$ cat src/rtl/xt_uop_seq.sv
// Macro-instruction to micro-op sequencer: expands JSR/BSR/RET-style macros into
// fixed micro-op sequences with registered outputs and one cycle of latency.

`ifndef SR_IDX_SSP
`define SR_IDX_SSP 2'd2
`endif
`ifndef SR_IDX_LR
`define SR_IDX_LR 2'd1
`endif
`ifndef SR_IDX_PC
`define SR_IDX_PC 2'd3
`endif

module xt_uop_seq #(
  parameter int P_OPC_W    = 8,
  parameter int P_DATA_W   = 24,
  parameter int P_ADDR_W   = 48,
  parameter int P_SSP_STEP = 2,
  parameter int P_RET_ADJ  = 1,
  parameter bit P_EN_KRET  = 1'b1
) (
  input  logic                iw_clk,
  input  logic                iw_rst,
  input  logic [P_ADDR_W-1:0] iw_pc,
  input  logic [P_DATA_W-1:0] iw_instr,
  input  logic                iw_stall,
  input  logic                iw_flush,
  output logic [P_ADDR_W-1:0] ow_pc,
  output logic [P_DATA_W-1:0] ow_instr,
  output logic                ow_busy,
  output logic [1:0]          ow_uop_idx,
  output logic                ow_uop_last
);

  if (P_DATA_W != P_OPC_W + 16) begin : g_bad_width
    $fatal(1, "xt_uop_seq: P_DATA_W must equal P_OPC_W+16");
  end

  localparam logic [P_OPC_W-1:0] OPC_NOP      = P_OPC_W'(8'h00);
  localparam logic [P_OPC_W-1:0] OPC_JSRUI    = P_OPC_W'(8'h10);
  localparam logic [P_OPC_W-1:0] OPC_BSRSR    = P_OPC_W'(8'h11);
  localparam logic [P_OPC_W-1:0] OPC_BSRSO    = P_OPC_W'(8'h12);
  localparam logic [P_OPC_W-1:0] OPC_RET      = P_OPC_W'(8'h13);
  localparam logic [P_OPC_W-1:0] OPC_KRET     = P_OPC_W'(8'h14);
  localparam logic [P_OPC_W-1:0] OPC_SETSSP   = P_OPC_W'(8'h15);
  localparam logic [P_OPC_W-1:0] OPC_BTP      = P_OPC_W'(8'h16);
  localparam logic [P_OPC_W-1:0] OPC_SRSUBSI  = P_OPC_W'(8'h20);
  localparam logic [P_OPC_W-1:0] OPC_SRSTSO   = P_OPC_W'(8'h21);
  localparam logic [P_OPC_W-1:0] OPC_SRMOVUR  = P_OPC_W'(8'h22);
  localparam logic [P_OPC_W-1:0] OPC_JCCUI    = P_OPC_W'(8'h23);
  localparam logic [P_OPC_W-1:0] OPC_BCCSR    = P_OPC_W'(8'h24);
  localparam logic [P_OPC_W-1:0] OPC_BALSO    = P_OPC_W'(8'h25);
  localparam logic [P_OPC_W-1:0] OPC_SRADDSI  = P_OPC_W'(8'h26);
  localparam logic [P_OPC_W-1:0] OPC_SRLDSO   = P_OPC_W'(8'h27);
  localparam logic [P_OPC_W-1:0] OPC_SRJCCSO  = P_OPC_W'(8'h28);
  localparam logic [P_OPC_W-1:0] OPC_SRMOVAUR = P_OPC_W'(8'h29);

  localparam logic [13:0] STEP_14  = 14'(P_SSP_STEP);
  localparam logic [11:0] STEP_NEG = 12'(-P_SSP_STEP);
  localparam logic [9:0]  RET_ADJ  = 10'(P_RET_ADJ);

  typedef enum logic {ST_IDLE, ST_EXPAND} state_t;

  state_t                state_reg, state_next;
  logic [1:0]            idx_reg, idx_next;
  logic [P_OPC_W-1:0]    opc_reg, opc_next;
  logic [15:0]           pay_reg, pay_next;
  logic [P_ADDR_W-1:0]   pc_reg, pc_next;
  logic [P_DATA_W-1:0]   instr_reg, instr_next;
  logic                  busy_reg, busy_next;
  logic                  last_reg, last_next;
  logic [P_OPC_W-1:0]    dec_opc;
  logic [15:0]           dec_pay;
  logic [1:0]            step_idx;

  // Index of the final micro-op of a macro; 0 means a single micro-op.
  function automatic logic [1:0] last_idx(input logic [P_OPC_W-1:0] opc);
    case (opc)
      OPC_JSRUI, OPC_BSRSR, OPC_BSRSO: last_idx = 2'd3;
      OPC_RET:                         last_idx = 2'd2;
      OPC_KRET:                        last_idx = P_EN_KRET ? 2'd2 : 2'd0;
      default:                         last_idx = 2'd0;
    endcase
  endfunction

  function automatic logic [P_DATA_W-1:0] uop_gen(input logic [P_OPC_W-1:0] opc,
                                                   input logic [15:0] pay,
                                                   input logic [1:0] idx);
    logic [P_OPC_W-1:0] o;
    logic [15:0]        p;
    logic               is_ret;
    o = opc;
    p = pay;
    is_ret = (opc == OPC_RET) || (P_EN_KRET && (opc == OPC_KRET));
    if (opc == OPC_JSRUI || opc == OPC_BSRSR || opc == OPC_BSRSO) begin
      case (idx)
        2'd0: begin o = OPC_SRSUBSI; p = {`SR_IDX_SSP, STEP_14}; end
        2'd1: begin o = OPC_SRSTSO;  p = {`SR_IDX_SSP, `SR_IDX_LR, 12'd0}; end
        2'd2: begin o = OPC_SRMOVUR; p = {`SR_IDX_LR, `SR_IDX_PC, 12'd0}; end
        default: begin
          if (opc == OPC_JSRUI) begin
            o = OPC_JCCUI; p = {4'b0000, pay[11:0]};
          end else if (opc == OPC_BSRSR) begin
            o = OPC_BCCSR; p = {pay[15:12], 4'b0000, 8'd0};
          end else begin
            o = OPC_BALSO; p = pay;
          end
        end
      endcase
    end else if (is_ret) begin
      case (idx)
        2'd0:    begin o = OPC_SRADDSI; p = {`SR_IDX_SSP, STEP_14}; end
        2'd1:    begin o = OPC_SRLDSO;  p = {`SR_IDX_LR, `SR_IDX_SSP, STEP_NEG}; end
        default: begin o = OPC_SRJCCSO; p = {`SR_IDX_LR, 4'b0000, RET_ADJ}; end
      endcase
    end else if (opc == OPC_SETSSP) begin
      o = OPC_SRMOVAUR; p = {`SR_IDX_SSP, pay[15:14], 12'd0};
    end else if (opc == OPC_BTP) begin
      o = OPC_NOP; p = 16'd0;
    end
    uop_gen = {o, p};
  endfunction

  assign dec_opc  = iw_instr[P_DATA_W-1:16];
  assign dec_pay  = iw_instr[15:0];
  assign step_idx = idx_reg + 2'd1;

  always_comb begin
    state_next = state_reg;
    idx_next   = idx_reg;
    opc_next   = opc_reg;
    pay_next   = pay_reg;
    pc_next    = pc_reg;
    instr_next = instr_reg;
    busy_next  = busy_reg;
    last_next  = last_reg;
    if (iw_flush) begin
      // The PC of the aborted macro is kept; only the sequence is discarded.
      state_next = ST_IDLE;
      idx_next   = 2'd0;
      instr_next = {OPC_NOP, 16'd0};
      busy_next  = 1'b0;
      last_next  = 1'b1;
    end else if (!iw_stall) begin
      if (state_reg == ST_IDLE) begin
        opc_next   = dec_opc;
        pay_next   = dec_pay;
        pc_next    = iw_pc;
        idx_next   = 2'd0;
        instr_next = uop_gen(dec_opc, dec_pay, 2'd0);
        if (last_idx(dec_opc) != 2'd0) begin
          state_next = ST_EXPAND;
          busy_next  = 1'b1;
          last_next  = 1'b0;
        end else begin
          busy_next  = 1'b0;
          last_next  = 1'b1;
        end
      end else begin
        idx_next   = step_idx;
        instr_next = uop_gen(opc_reg, pay_reg, step_idx);
        if (step_idx == last_idx(opc_reg)) begin
          state_next = ST_IDLE;
          busy_next  = 1'b0;
          last_next  = 1'b1;
        end else begin
          busy_next  = 1'b1;
          last_next  = 1'b0;
        end
      end
    end
  end

  always_ff @(posedge iw_clk) begin
    if (iw_rst) begin
      state_reg <= ST_IDLE;
      idx_reg   <= 2'd0;
      opc_reg   <= '0;
      pay_reg   <= '0;
      pc_reg    <= '0;
      instr_reg <= {OPC_NOP, 16'd0};
      busy_reg  <= 1'b0;
      last_reg  <= 1'b1;
    end else begin
      state_reg <= state_next;
      idx_reg   <= idx_next;
      opc_reg   <= opc_next;
      pay_reg   <= pay_next;
      pc_reg    <= pc_next;
      instr_reg <= instr_next;
      busy_reg  <= busy_next;
      last_reg  <= last_next;
    end
  end

  assign ow_pc       = pc_reg;
  assign ow_instr    = instr_reg;
  assign ow_busy     = busy_reg;
  assign ow_uop_idx  = idx_reg;
  assign ow_uop_last = last_reg;

endmodule

$ cat config.mk
export PLATFORM = asap7
export DESIGN_NAME = xt_uop_seq
export DESIGN_NICKNAME = d
export VERILOG_FILES = /design/src/rtl/xt_uop_seq.sv
export SDC_FILE = /design/constraint.sdc
export NUM_CORES = 1
export LEC_CHECK = 0
export BUFFER_PORTS_ARGS = -buffer_cell BUFx2_ASAP7_75t_R
export CAP_MARGIN = 20
export CORE_MARGIN = 2.5
export CORE_UTILIZATION = 55
export CORNER = BC
export DETAILED_ROUTE_END_ITERATION = 8
export PLACE_DENSITY = 0.82
export SLEW_MARGIN = 30
export SYNTH_ARGS = -nofsm -noshare
export SYNTH_HDL_FRONTEND = slang
export SYNTH_SLANG_ARGS = --single-unit
$ cat constraint.sdc
# times in ps, capacitances in fF
create_clock -name iw_clk -period 365 [get_ports iw_clk]
set_input_delay 73 -clock iw_clk [delete_from_list [all_inputs] [get_ports iw_clk]]
set_output_delay 73 -clock iw_clk [all_outputs]
set_load 1 [all_outputs]
Word level (Yosys, flattened, before mapping)
Cells that the tools add are included.

Register bits: 100. Bits of input ports: 76. Word-level logic and storage cells: 82. Output and inout bits: 76.

Bitwise gates (word level): 3. Equality and inequality tests: 17. Mux-type cells: 40. $add $sub $neg: 1. Reductions and logical operators: 14.

Operators by type and width (count): 16-bit two-way mux (9); 8-bit by 5-bit == test with 1-bit output, second input constant (14); 8-bit two-way mux (8); 16-bit case mux with 3 select lines (1); 16-bit case mux with 2 select lines (1); 24-bit two-way mux (1); 2-bit two-way mux (7); 12-bit two-way mux (1); 3-bit case mux with 3 select lines (1); 2-bit case mux with 2 select lines (2); 4-bit case mux with 2 select lines (1); 1-bit two-way mux (7); 1-bit logical OR (6); 2-bit OR reduction (3); 3-bit OR reduction (2); 3-bit two-way mux (1); 1-bit inverter (3); 3-bit AND reduction (1); 2-bit by 1-bit adder with 2-bit output, second input constant (1); 2-bit by 1-bit == test with 1-bit output, second input constant (1); 2-bit == test (1); 2-bit == test, second input constant (1); 2-bit logical NOT (1); 2-bit nonzero test (1).

Longest topological paths before layout
Gate-level depths: netlist (run 1).

Depth after elaboration: 9. Depth in mapped cells: 8.

Least setup slack after synthesis (run 1)
Ideal clock, no wire load.

Kind: input-to-reg. Start point: input port iw_instr[21]. End point: register instr_reg[16], in the netlist ow_instr[16]. Data arrival time: 211.7 ps. Setup time: 10.2 ps. Setup slack: 143.2 ps. Stages on the path: 6. Required time: 354.8 ps. Cells stage by stage: OR2x2 > OR4x1 > OA21x2 > AO22x1 > OR4x1 > OA211x2.

Word-level cells in the longest chain between the ends: 6. Elaborated cells on any way between the ends: 15. Classes of those cells: eq/ne (7); mux (5); reduce/logical (3).

Ends and longest elaborated chain: start: declaration (line 25) `input logic [P_DATA_W-1:0] iw_instr,`; 8-bit by 5-bit == test with 1-bit output (line 118) `end else if (opc == OPC_BTP) begin`; 8-bit two-way mux (line 118); 8-bit two-way mux (line 116) `end else if (opc == OPC_SETSSP) begin`; 8-bit two-way mux (line 110) `end else if (is_ret) begin`; 8-bit two-way mux (*) (line 95) `if (opc == OPC_JSRUI || opc == OPC_BSRSR || opc == OPC_BSRSO) begin`; 24-bit two-way mux (*) (line 145) `if (state_reg == ST_IDLE) begin`; end signal: assignment (line 181) `instr_reg <= {OPC_NOP, 16'd0};`; end signal: assignment (line 190) `instr_reg <= instr_next;`; end: declaration (line 69) `logic [P_DATA_W-1:0] instr_reg, instr_next;`.

Mark *: on every way between the ends. The rest lies on a longest branch, timed or not. A chain may end at the register's enable or synchronous reset.

==> results of run 1 <==
stage by stage:
stage	setup WS, ps	utilization, %
6_report	91.4	68.0
5_1_grt	91.7	68.0
4_1_cts	100	68.0
3_5_place_dp	97.9	65.9
3_3_place_gp	102	65.9
2_1_floorplan	143	-
layout by cell type, fill, tap and decap left out, types with 3 or more instances in the layout:
cell | Yosys | routed
OR4x1 | 5 | 5
OA21x2 | 16 | 16
XNOR2x2 | 5 | 5
AOI211x1 | 4 | 4
BUFx2 | 36 | 154
OAI21x1 | 12 | 12
AO22x1 | 19 | 19
OR2x2 | 5 | 5
INVx1 | 93 | 93
AO32x1 | 5 | 5
AO21x1 | 15 | 15
OR3x1 | 8 | 7
DFFHQNx1 | 100 | 100
AND2x2 | 19 | 19
AND4x1 | 5 | 5
AO22x2 | 10 | 10
OR5x1 | 4 | 4
BUFx24 | 0 | 3
NOR2x1 | 10 | 10
OA211x2 | 79 | 79
AOI21x1 | 6 | 6
BUFx3 | 3 | 3
AND3x1 | 11 | 11
BUFx4 | 0 | 9
NAND2x1 | 90 | 90
logic make-up after synthesis:
group / synth area share, %
simple gates: 20.5
xor+xnor: 1.11
buf+inv: 10.2
flops: 40.2
compound gates: 27.9
worst max-delay path: cells and delay by family, from the launching register on:
kind | cells | cell delay (ps)
buf+inv | 2 | 72
compound gates | 1 | 21
simple gates | 2 | 84
flops | 1 | 72
layer usage:
layer | global-route usage, % | share of wire [%] | up-vias
M7 | 0 | 0 | -
M6 | 0 | 0 | 2
M5 | 3.74 | 7.1 | 2
M4 | 3.17 | 14 | 93
M3 | 14.9 | 43 | 446
M2 | 17.9 | 36 | 2985
M1 | - | - | 2204
final cells by class:
| type | instances | area [um2] | area share, % |
|---|---|---|---|
| inverters | 94 | 4.13 | 4.81 |
| clock buffers | 16 | 2.57 | 2.99 |
| multi-input cells | 338 | 35.9 | 41.9 |
| flip-flops and latches | 100 | 29.2 | 34.0 |
| well taps | 82 | 2.39 | 2.79 |
| repair buffers | 156 | 11.6 | 13.5 |
report_power, final:
part / switching (W) / internal [W] / leakage (nW)
clock network: 0.000139 / 0.000185 / 2.27
logic: 0.0000803 / 0.0000927 / 33.8
registers: 0.0000220 / 0.000441 / 16.2
final timing paths:
| check | end | start | cells past startpoint |
|---|---|---|---|
| max | ow_pc[31]$_SDFFE_PP0P_ | ow_busy$_SDFFE_PP0N_ | 5 |
| min | ow_pc[14]$_SDFFE_PP0P_ | iw_pc[14] | 2 |
| max reg2reg | ow_pc[31]$_SDFFE_PP0P_ | ow_busy$_SDFFE_PP0N_ | 5 |
| min reg2reg | ow_instr[18]$_SDFFE_PP0N_ | ow_instr[18]$_SDFFE_PP0N_ | 2 |
==> flow_metrics.py, run 1 <==
metrics = {
    "run_status": {
        "status": "completed",
    },
    "die": {
        "ioPinCount": 152,
        "rows": 41,
        "initial_utilization_pct": 57.5,
        "fp.dieW_um": 16.5,
        "chipHeight_um": 16.5,
        "core_area_um2": 126,
        "die_area_um2": 272,
    },
    "run": {
        "maxCapViolCount": 0,
    },
    "synth": {
        "synth.largest_area_cell": "DFFHQNx1",
        "yosys_warnings": 1,
        "synth_cell_types": 33,
        "avgSynthCellArea_um2": 0.126,
        "synth_area_um2": 72.5,
        "yosysMostFrequentCell": "DFFHQNx1",
        "ys_top_cells_by_area": "DFFHQNx1, OA211x2, NAND2x1",
        "synthCells": 574,
        "synthFlopType": "DFFHQNx1",
        "synth_common_cells": "DFFHQNx1, INVx1, NAND2x1, OA211x2, BUFx2",
        "seq_area_frac_synth_pct": 40.2,
        "yosys.area.top_type_share_pct": 40.2,
        "synthArstFlopShare_pct": 0,
        "yosys_register_bits": 100,
        "syn_nets": 650,
    },
    "timing": {
        "hold_ws_ps": 42.0,
        "period_share_pct": 75.0,
        "finalHoldViolCount": 0,
        "rsz0062_at_grt": "false",
        "finalSetupTns_ps": 0,
        "fin_crit_ps": 274,
        "fmax_mhz": 3660,
        "setup_viol": 0,
        "slew_viol_final": 0,
        "relSlewSlack_pct": 58.7,
        "fin_skew_ps": 3.52,
        "worst_pin_slew_ps": 132,
    },
    "critical_path": {
        "slowest_delay_ps": 72,
        "path_max_fanout": 54,
        "critPathSlowestCell": "DFFHQNx1",
        "cp_data_arrival_time_ps": 315,
        "start_kind": "flip-flop",
        "end_kind": "flip-flop",
        "crit_chain": "INVx2 -> OR3x4 -> BUFx3 -> NAND2x1 -> OA211x2",
        "reg2reg_slack_ps": 91,
        "path_class": "flip-flop to flip-flop",
        "cp.required_ps": 407,
    },
    "place": {
        "dpl_cell_area_um2": 83.2,
        "io_buffers": 151,
        "dp.cells": 770,
        "dp_hpwl_mm": 1.44,
        "place_congestion": 0.552,
    },
    "power": {
        "power.density_nw_per_um2": 11200,
        "totalPowerFinal_w": 0.000960,
        "p_leak_nw": 52.3,
        "ir_drop_mv": 4.06,
    },
    "routing": {
        "vias": 5732,
        "first_pass_iters": 4,
        "via_per_inst": 7.29,
        "drt_iter0_markers": 218,
        "drt-m2-wl_um": 675,
        "drc_errors": 0,
        "totalWireLength_mm": 1.85,
        "dr_wl_m4_um": 252,
        "m3WireLength_um": 794,
        "detail_route.wl_per_cell_um": 2.36,
        "antenna_left": 0,
    },
    "finish": {
        "area_delta_synth_final_pct": 18.3,
        "fin_cells": 786,
        "drive_gt1_share_pct": 44.5,
        "largest_reg_flops": 48,
        "final_net_count": 775,
        "num_antenna_cells": 0,
        "fillers": 633,
        "final_area_um2": 85.7,
    },
    "global_route": {
        "grt_pass1_wl_mm": 2.78,
        "grt_max_degree": 60,
        "grt_pass1_vias": 5135,
        "grt_overflow": 0,
        "grt_usage_pct": 8.08,
    },
    "clock_tree": {
        "cts-root-buf": "BUFx4",
        "ctsHoldBuffers": 0,
        "clk_pin_slew_ps": 22,
        "cts_resized": 0,
        "htreeDepth": 3,
        "clk_latency_ps": 49,
        "cts_setup_buffers": 0,
        "cts_buffers": 9,
        "cts_sinks": 100,
        "cts_tree": "built",
        "cts_buffer_depth": 2,
    },
    "min_path": {
        "min_path_type": "input pin to flip-flop",
    },
}
Power figures use the tool's default switching activity.
==> run 2, diff against run 1 <==
CORE_UTILIZATION = 54   (was 55)
PLACE_DENSITY = 0.81   (was 0.82)
clock period = 270 ps   (was 365 ps; I/O delays follow)
==> flow_metrics.py, run 2 (synthesis gave the netlist of run 1 again) <==
metrics = {
    "run_status": {
        "status": "completed",
    },
    "clock_tree": {
        "cts_sinks": 100,
        "clk_latency_ps": 49,
        "htreeDepth": 3,
        "cts_resized": 0,
        "cts_buffer_depth": 2,
        "cts-root-buf": "BUFx4",
        "cts_tree": "built",
        "ctsHoldBuffers": 0,
        "cts_buffers": 9,
        "clk_pin_slew_ps": 22,
        "cts_setup_buffers": 0,
    },
    "finish": {
        "largest_reg_flops": 48,
        "final_common_cell": "BUFx2",
        "drive_gt1_share_pct": 44.8,
        "final_area_um2": 86.0,
        "num_antenna_cells": 0,
        "area_delta_synth_final_pct": 18.7,
        "fillers": 648,
        "final_net_count": 779,
        "most-common-layout-cells": "BUFx2, DFFHQNx1, INVx1, NAND2x1, OA211x2",
    },
    "power": {
        "ir_drop_mv": 5.61,
        "p_leak_nw": 52.6,
        "totalPowerFinal_w": 0.00126,
        "power.density_nw_per_um2": 14600,
    },
    "place": {
        "dpl_cell_area_um2": 83.8,
        "io_buffers": 151,
        "place_congestion": 0.554,
        "dp_hpwl_mm": 1.47,
    },
    "timing": {
        "finalHoldViolCount": 0,
        "rsz0062_at_grt": "false",
        "fin_skew_ps": 3.70,
        "period_share_pct": 87.8,
        "fmax_mhz": 4220,
        "finalSetupTns_ps": 0,
        "fin_crit_ps": 237,
        "relSlewSlack_pct": 70.1,
        "worst_pin_slew_ps": 95.8,
        "slew_viol_final": 0,
        "setup_viol": 0,
    },
    "die": {
        "ioPinCount": 152,
        "die_area_um2": 275,
        "initial_utilization_pct": 55.6,
        "fp.dieW_um": 16.6,
        "chipHeight_um": 16.6,
        "core_area_um2": 130,
        "rows": 42,
    },
    "run": {
        "maxCapViolCount": 0,
    },
    "global_route": {
        "grt_usage_pct": 8.06,
        "grt_overflow": 0,
        "grt_pass1_vias": 5254,
        "grt_max_degree": 39,
        "grt_pass1_wl_mm": 2.86,
    },
    "routing": {
        "m3WireLength_um": 855,
        "detail_route.wl_per_cell_um": 2.39,
        "drt-m2-wl_um": 681,
        "vias": 5770,
        "drc_errors": 0,
        "dr_wl_m4_um": 232,
        "antenna_left": 0,
        "totalWireLength_mm": 1.89,
        "drt_iter0_markers": 179,
        "via_per_inst": 7.29,
        "first_pass_iters": 4,
    },
    "critical_path": {
        "path_class": "flip-flop to flip-flop",
        "cp.required_ps": 318,
        "end_kind": "flip-flop",
        "path_max_fanout": 11,
        "cp_data_arrival_time_ps": 285,
        "start_kind": "flip-flop",
    },
    "min_path": {
        "min_path_type": "input pin to flip-flop",
    },
}
run 2: cell count changes in the layout (fill, tap and decap cells not counted):
cell / previous run / this run
BUFx2: 154 / 153
BUFx6f: 2 / 5
BUFx24: 3 / 2
INVx3: 0 / 1
BUFx4f: 1 / 2
BUFx3: 3 / 4
run 2: layer usage:
layer | track usage, % | up-vias | share of wire (%)
M2 | 17.4 | 3042 | 36
M3 | 15.2 | 416 | 45
M6 | 0 | 0 | 0
M1 | - | 2212 | -
M7 | 0 | - | 0
M4 | 3.23 | 98 | 12
M5 | 3.57 | 2 | 6.3
run 2: path summary, 6_finish.rpt:
path,from,end,slack [ps],depth (start not counted)
hold reg to reg,ow_instr[18]$_SDFFE_PP0N_,ow_instr[18]$_SDFFE_PP0N_,46,2
setup / recovery,opc_reg[3]$_SDFFE_PP0P_,ow_instr[6]$_SDFFE_PP0N_,33,6
hold / removal,iw_pc[0],ow_pc[0]$_SDFFE_PP0P_,22,2
setup reg to reg,opc_reg[3]$_SDFFE_PP0P_,ow_instr[6]$_SDFFE_PP0N_,33,6
run 2: critical path, stage by stage (launching register included):
cell and delay (ps):
DFFHQNx1 54, INVx1 10, OR4x2 39, OR3x1 41
AOI21x1 50, OAI21x1 13, AO22x2 22
run 2: cell type report:
cell class | instances | area, um2 | area share [%]
multi-input cells | 338 | 35.9 | 41.8
flip-flops and latches | 100 | 29.2 | 33.9
repair buffers | 160 | 12.1 | 14.1
inverters | 94 | 4.13 | 4.80
well taps | 84 | 2.45 | 2.85
clock buffers | 15 | 2.17 | 2.53
clock inverters | 1 | 0.0729 | 0.0848
run 2: stage by stage:
step / cells / hold WS (ps) / setup WS [ps] / util (%)
6_report: 792 / 22.4 / 32.8 / 65.9
4_1_cts: 792 / 21.0 / 38.4 / 65.9
2_1_floorplan: 574 / 43.1 / 64.4 / -
5_1_grt: 792 / 18.8 / 28.5 / 65.9
3_3_place_gp: 776 / 44.6 / 41.7 / 64.2
3_5_place_dp: 776 / 45.3 / 36.7 / 64.2
run 2: report_power, final:
group / total [W] / internal (W) / switching, W
registers: 0.000625 / 0.000597 / 0.0000287
logic: 0.000237 / 0.000127 / 0.000111
clock network: 0.000397 / 0.000207 / 0.000190
total: 0.00126 / 0.000930 / 0.000329
==> run 3, diff against run 2 <==
BUFFER_PORTS_ARGS = -buffer_cell BUFx3_ASAP7_75t_R   (was -buffer_cell BUFx2_ASAP7_75t_R)
CORE_UTILIZATION = 40   (was 54)
PLACE_DENSITY = 0.63   (was 0.81)
==> flow_metrics.py, run 3 (synthesis gave the netlist of run 1 again) <==
metrics = {
    "timing": {
        "fin_skew_ps": 4.01,
        "finalHoldViolCount": 0,
        "period_share_pct": 84.1,
        "relSlewSlack_pct": 77.8,
        "worst_pin_slew_ps": 70.9,
        "fin_crit_ps": 227,
        "slew_viol_final": 0,
        "finalSetupTns_ps": 0,
        "setup_viol": 0,
        "fmax_mhz": 4410,
        "rsz0062_at_grt": "false",
    },
    "clock_tree": {
        "clk_latency_ps": 50,
        "cts_tree": "built",
        "htreeDepth": 3,
        "clk_pin_slew_ps": 23,
        "cts_buffer_depth": 2,
        "ctsHoldBuffers": 0,
        "cts_resized": 0,
        "cts_setup_buffers": 0,
        "cts_buffers": 9,
        "cts-root-buf": "BUFx4",
        "cts_sinks": 100,
    },
    "die": {
        "rows": 49,
        "chipHeight_um": 18.5,
        "fp.dieW_um": 18.5,
        "ioPinCount": 152,
        "core_area_um2": 177,
        "die_area_um2": 341,
        "initial_utilization_pct": 40.9,
    },
    "min_path": {
        "min_from": "iw_pc[47]",
        "min_path_type": "input pin to flip-flop",
        "whs_path_depth": 2,
    },
    "routing": {
        "first_pass_iters": 4,
        "vias": 5696,
        "detail_route.wl_per_cell_um": 2.43,
        "drt_iter0_markers": 142,
        "drc_errors": 0,
        "antenna_left": 0,
        "totalWireLength_mm": 1.96,
        "via_per_inst": 7.04,
    },
    "global_route": {
        "grt_pass1_vias": 5220,
        "grt_max_degree": 36,
        "grt_pass1_wl_mm": 2.94,
        "grt_overflow": 0,
        "grt_usage_pct": 6.75,
    },
    "finish": {
        "final_area_um2": 88.6,
        "largest_reg_flops": 48,
        "fin_util_pct": 50.0,
        "final_common_cell": "BUFx3",
        "area_delta_synth_final_pct": 22.3,
        "fin_cells": 809,
        "most-common-layout-cells": "BUFx3, DFFHQNx1, INVx1, NAND2x1, OA211x2",
        "num_antenna_cells": 0,
        "drive_gt1_share_pct": 45.0,
        "final_net_count": 782,
    },
    "critical_path": {
        "r2r_start": "opc_reg[3]$_SDFFE_PP0P_",
        "start_kind": "flip-flop",
        "cp_data_arrival_time_ps": 268,
        "path_class": "flip-flop to flip-flop",
        "path_max_fanout": 9,
        "reg2regPathDepth": 6,
        "cp.required_ps": 311,
        "end_kind": "flip-flop",
        "crit_path_start": "opc_reg[3]$_SDFFE_PP0P_",
    },
    "power": {
        "p_leak_nw": 56.4,
        "ir_drop_mv": 3.71,
        "power.density_nw_per_um2": 14200,
    },
    "run": {
        "maxCapViolCount": 0,
    },
    "place": {
        "dp.cells": 793,
        "dpl_cell_area_um2": 86.6,
        "io_buffers": 151,
        "dp_hpwl_mm": 1.54,
        "place_congestion": 0.552,
    },
    "run_status": {
        "status": "completed",
    },
}
## run 3: cell count changes in the layout (fill, tap and decap cells not counted), sizes merged
cell,before,now
BUF,175,176
INV,95,97
## run 3: critical path: stages, from the launching register on
cell	delay [ps]
DFFHQNx1	55
INVx1	9
OR4x2	39
OR3x1	42
AND3x1	21
OR5x1	37
NAND2x1	12
## run 3: path summary, 6_finish.rpt
path                               endpoint  slack (ps)
setup / recovery   ow_uop_last$_SDFFE_PP1N_          43
hold / removal       ow_pc[47]$_SDFFE_PP0P_          21
setup reg to reg   ow_uop_last$_SDFFE_PP1N_          43
hold reg to reg   ow_instr[18]$_SDFFE_PP0N_          46
## run 3: cell type report
class	count	area, um2
Inverter	94	4.13
Timing Repair Buffer	163	14.5
Tap cell	98	2.86
Multi-Input combinational cell	338	35.9
Clock inverter	3	0.292
Fill cell	918	88.5
Sequential cell	100	29.2
Clock buffer	13	1.78
## run 3: report_power, final
group          internal, W  switching (W)  leakage (nW)  total, W
registers         0.000597      0.0000287          16.2  0.000625
logic             0.000144       0.000111          38.5  0.000256
clock network     0.000176       0.000201          1.73  0.000378
total             0.000917       0.000341          56.4   0.00126
## run 3: layer usage
layer,global-route usage (%),wire length [um],vias to the layer above
M7,0,0,-
M3,12.0,847,343
M6,0,0,0
M1,-,-,2218
M5,3.09,129,0
M4,3.08,222,91
M2,15.0,763,3044
## run 3: stage by stage
step | worst slack [ps] | hold WS [ps] | total power (W)
floorplan | 64.4 | 43.1 | 0.000814
global placement | 40.6 | 45.1 | 0.000902
detailed placement | 39.3 | 45.2 | 0.000904
CTS | 45.4 | 19.2 | 0.00126
global route | 35.8 | 17.8 | 0.00129
finish | 43.1 | 21.2 | 0.00126
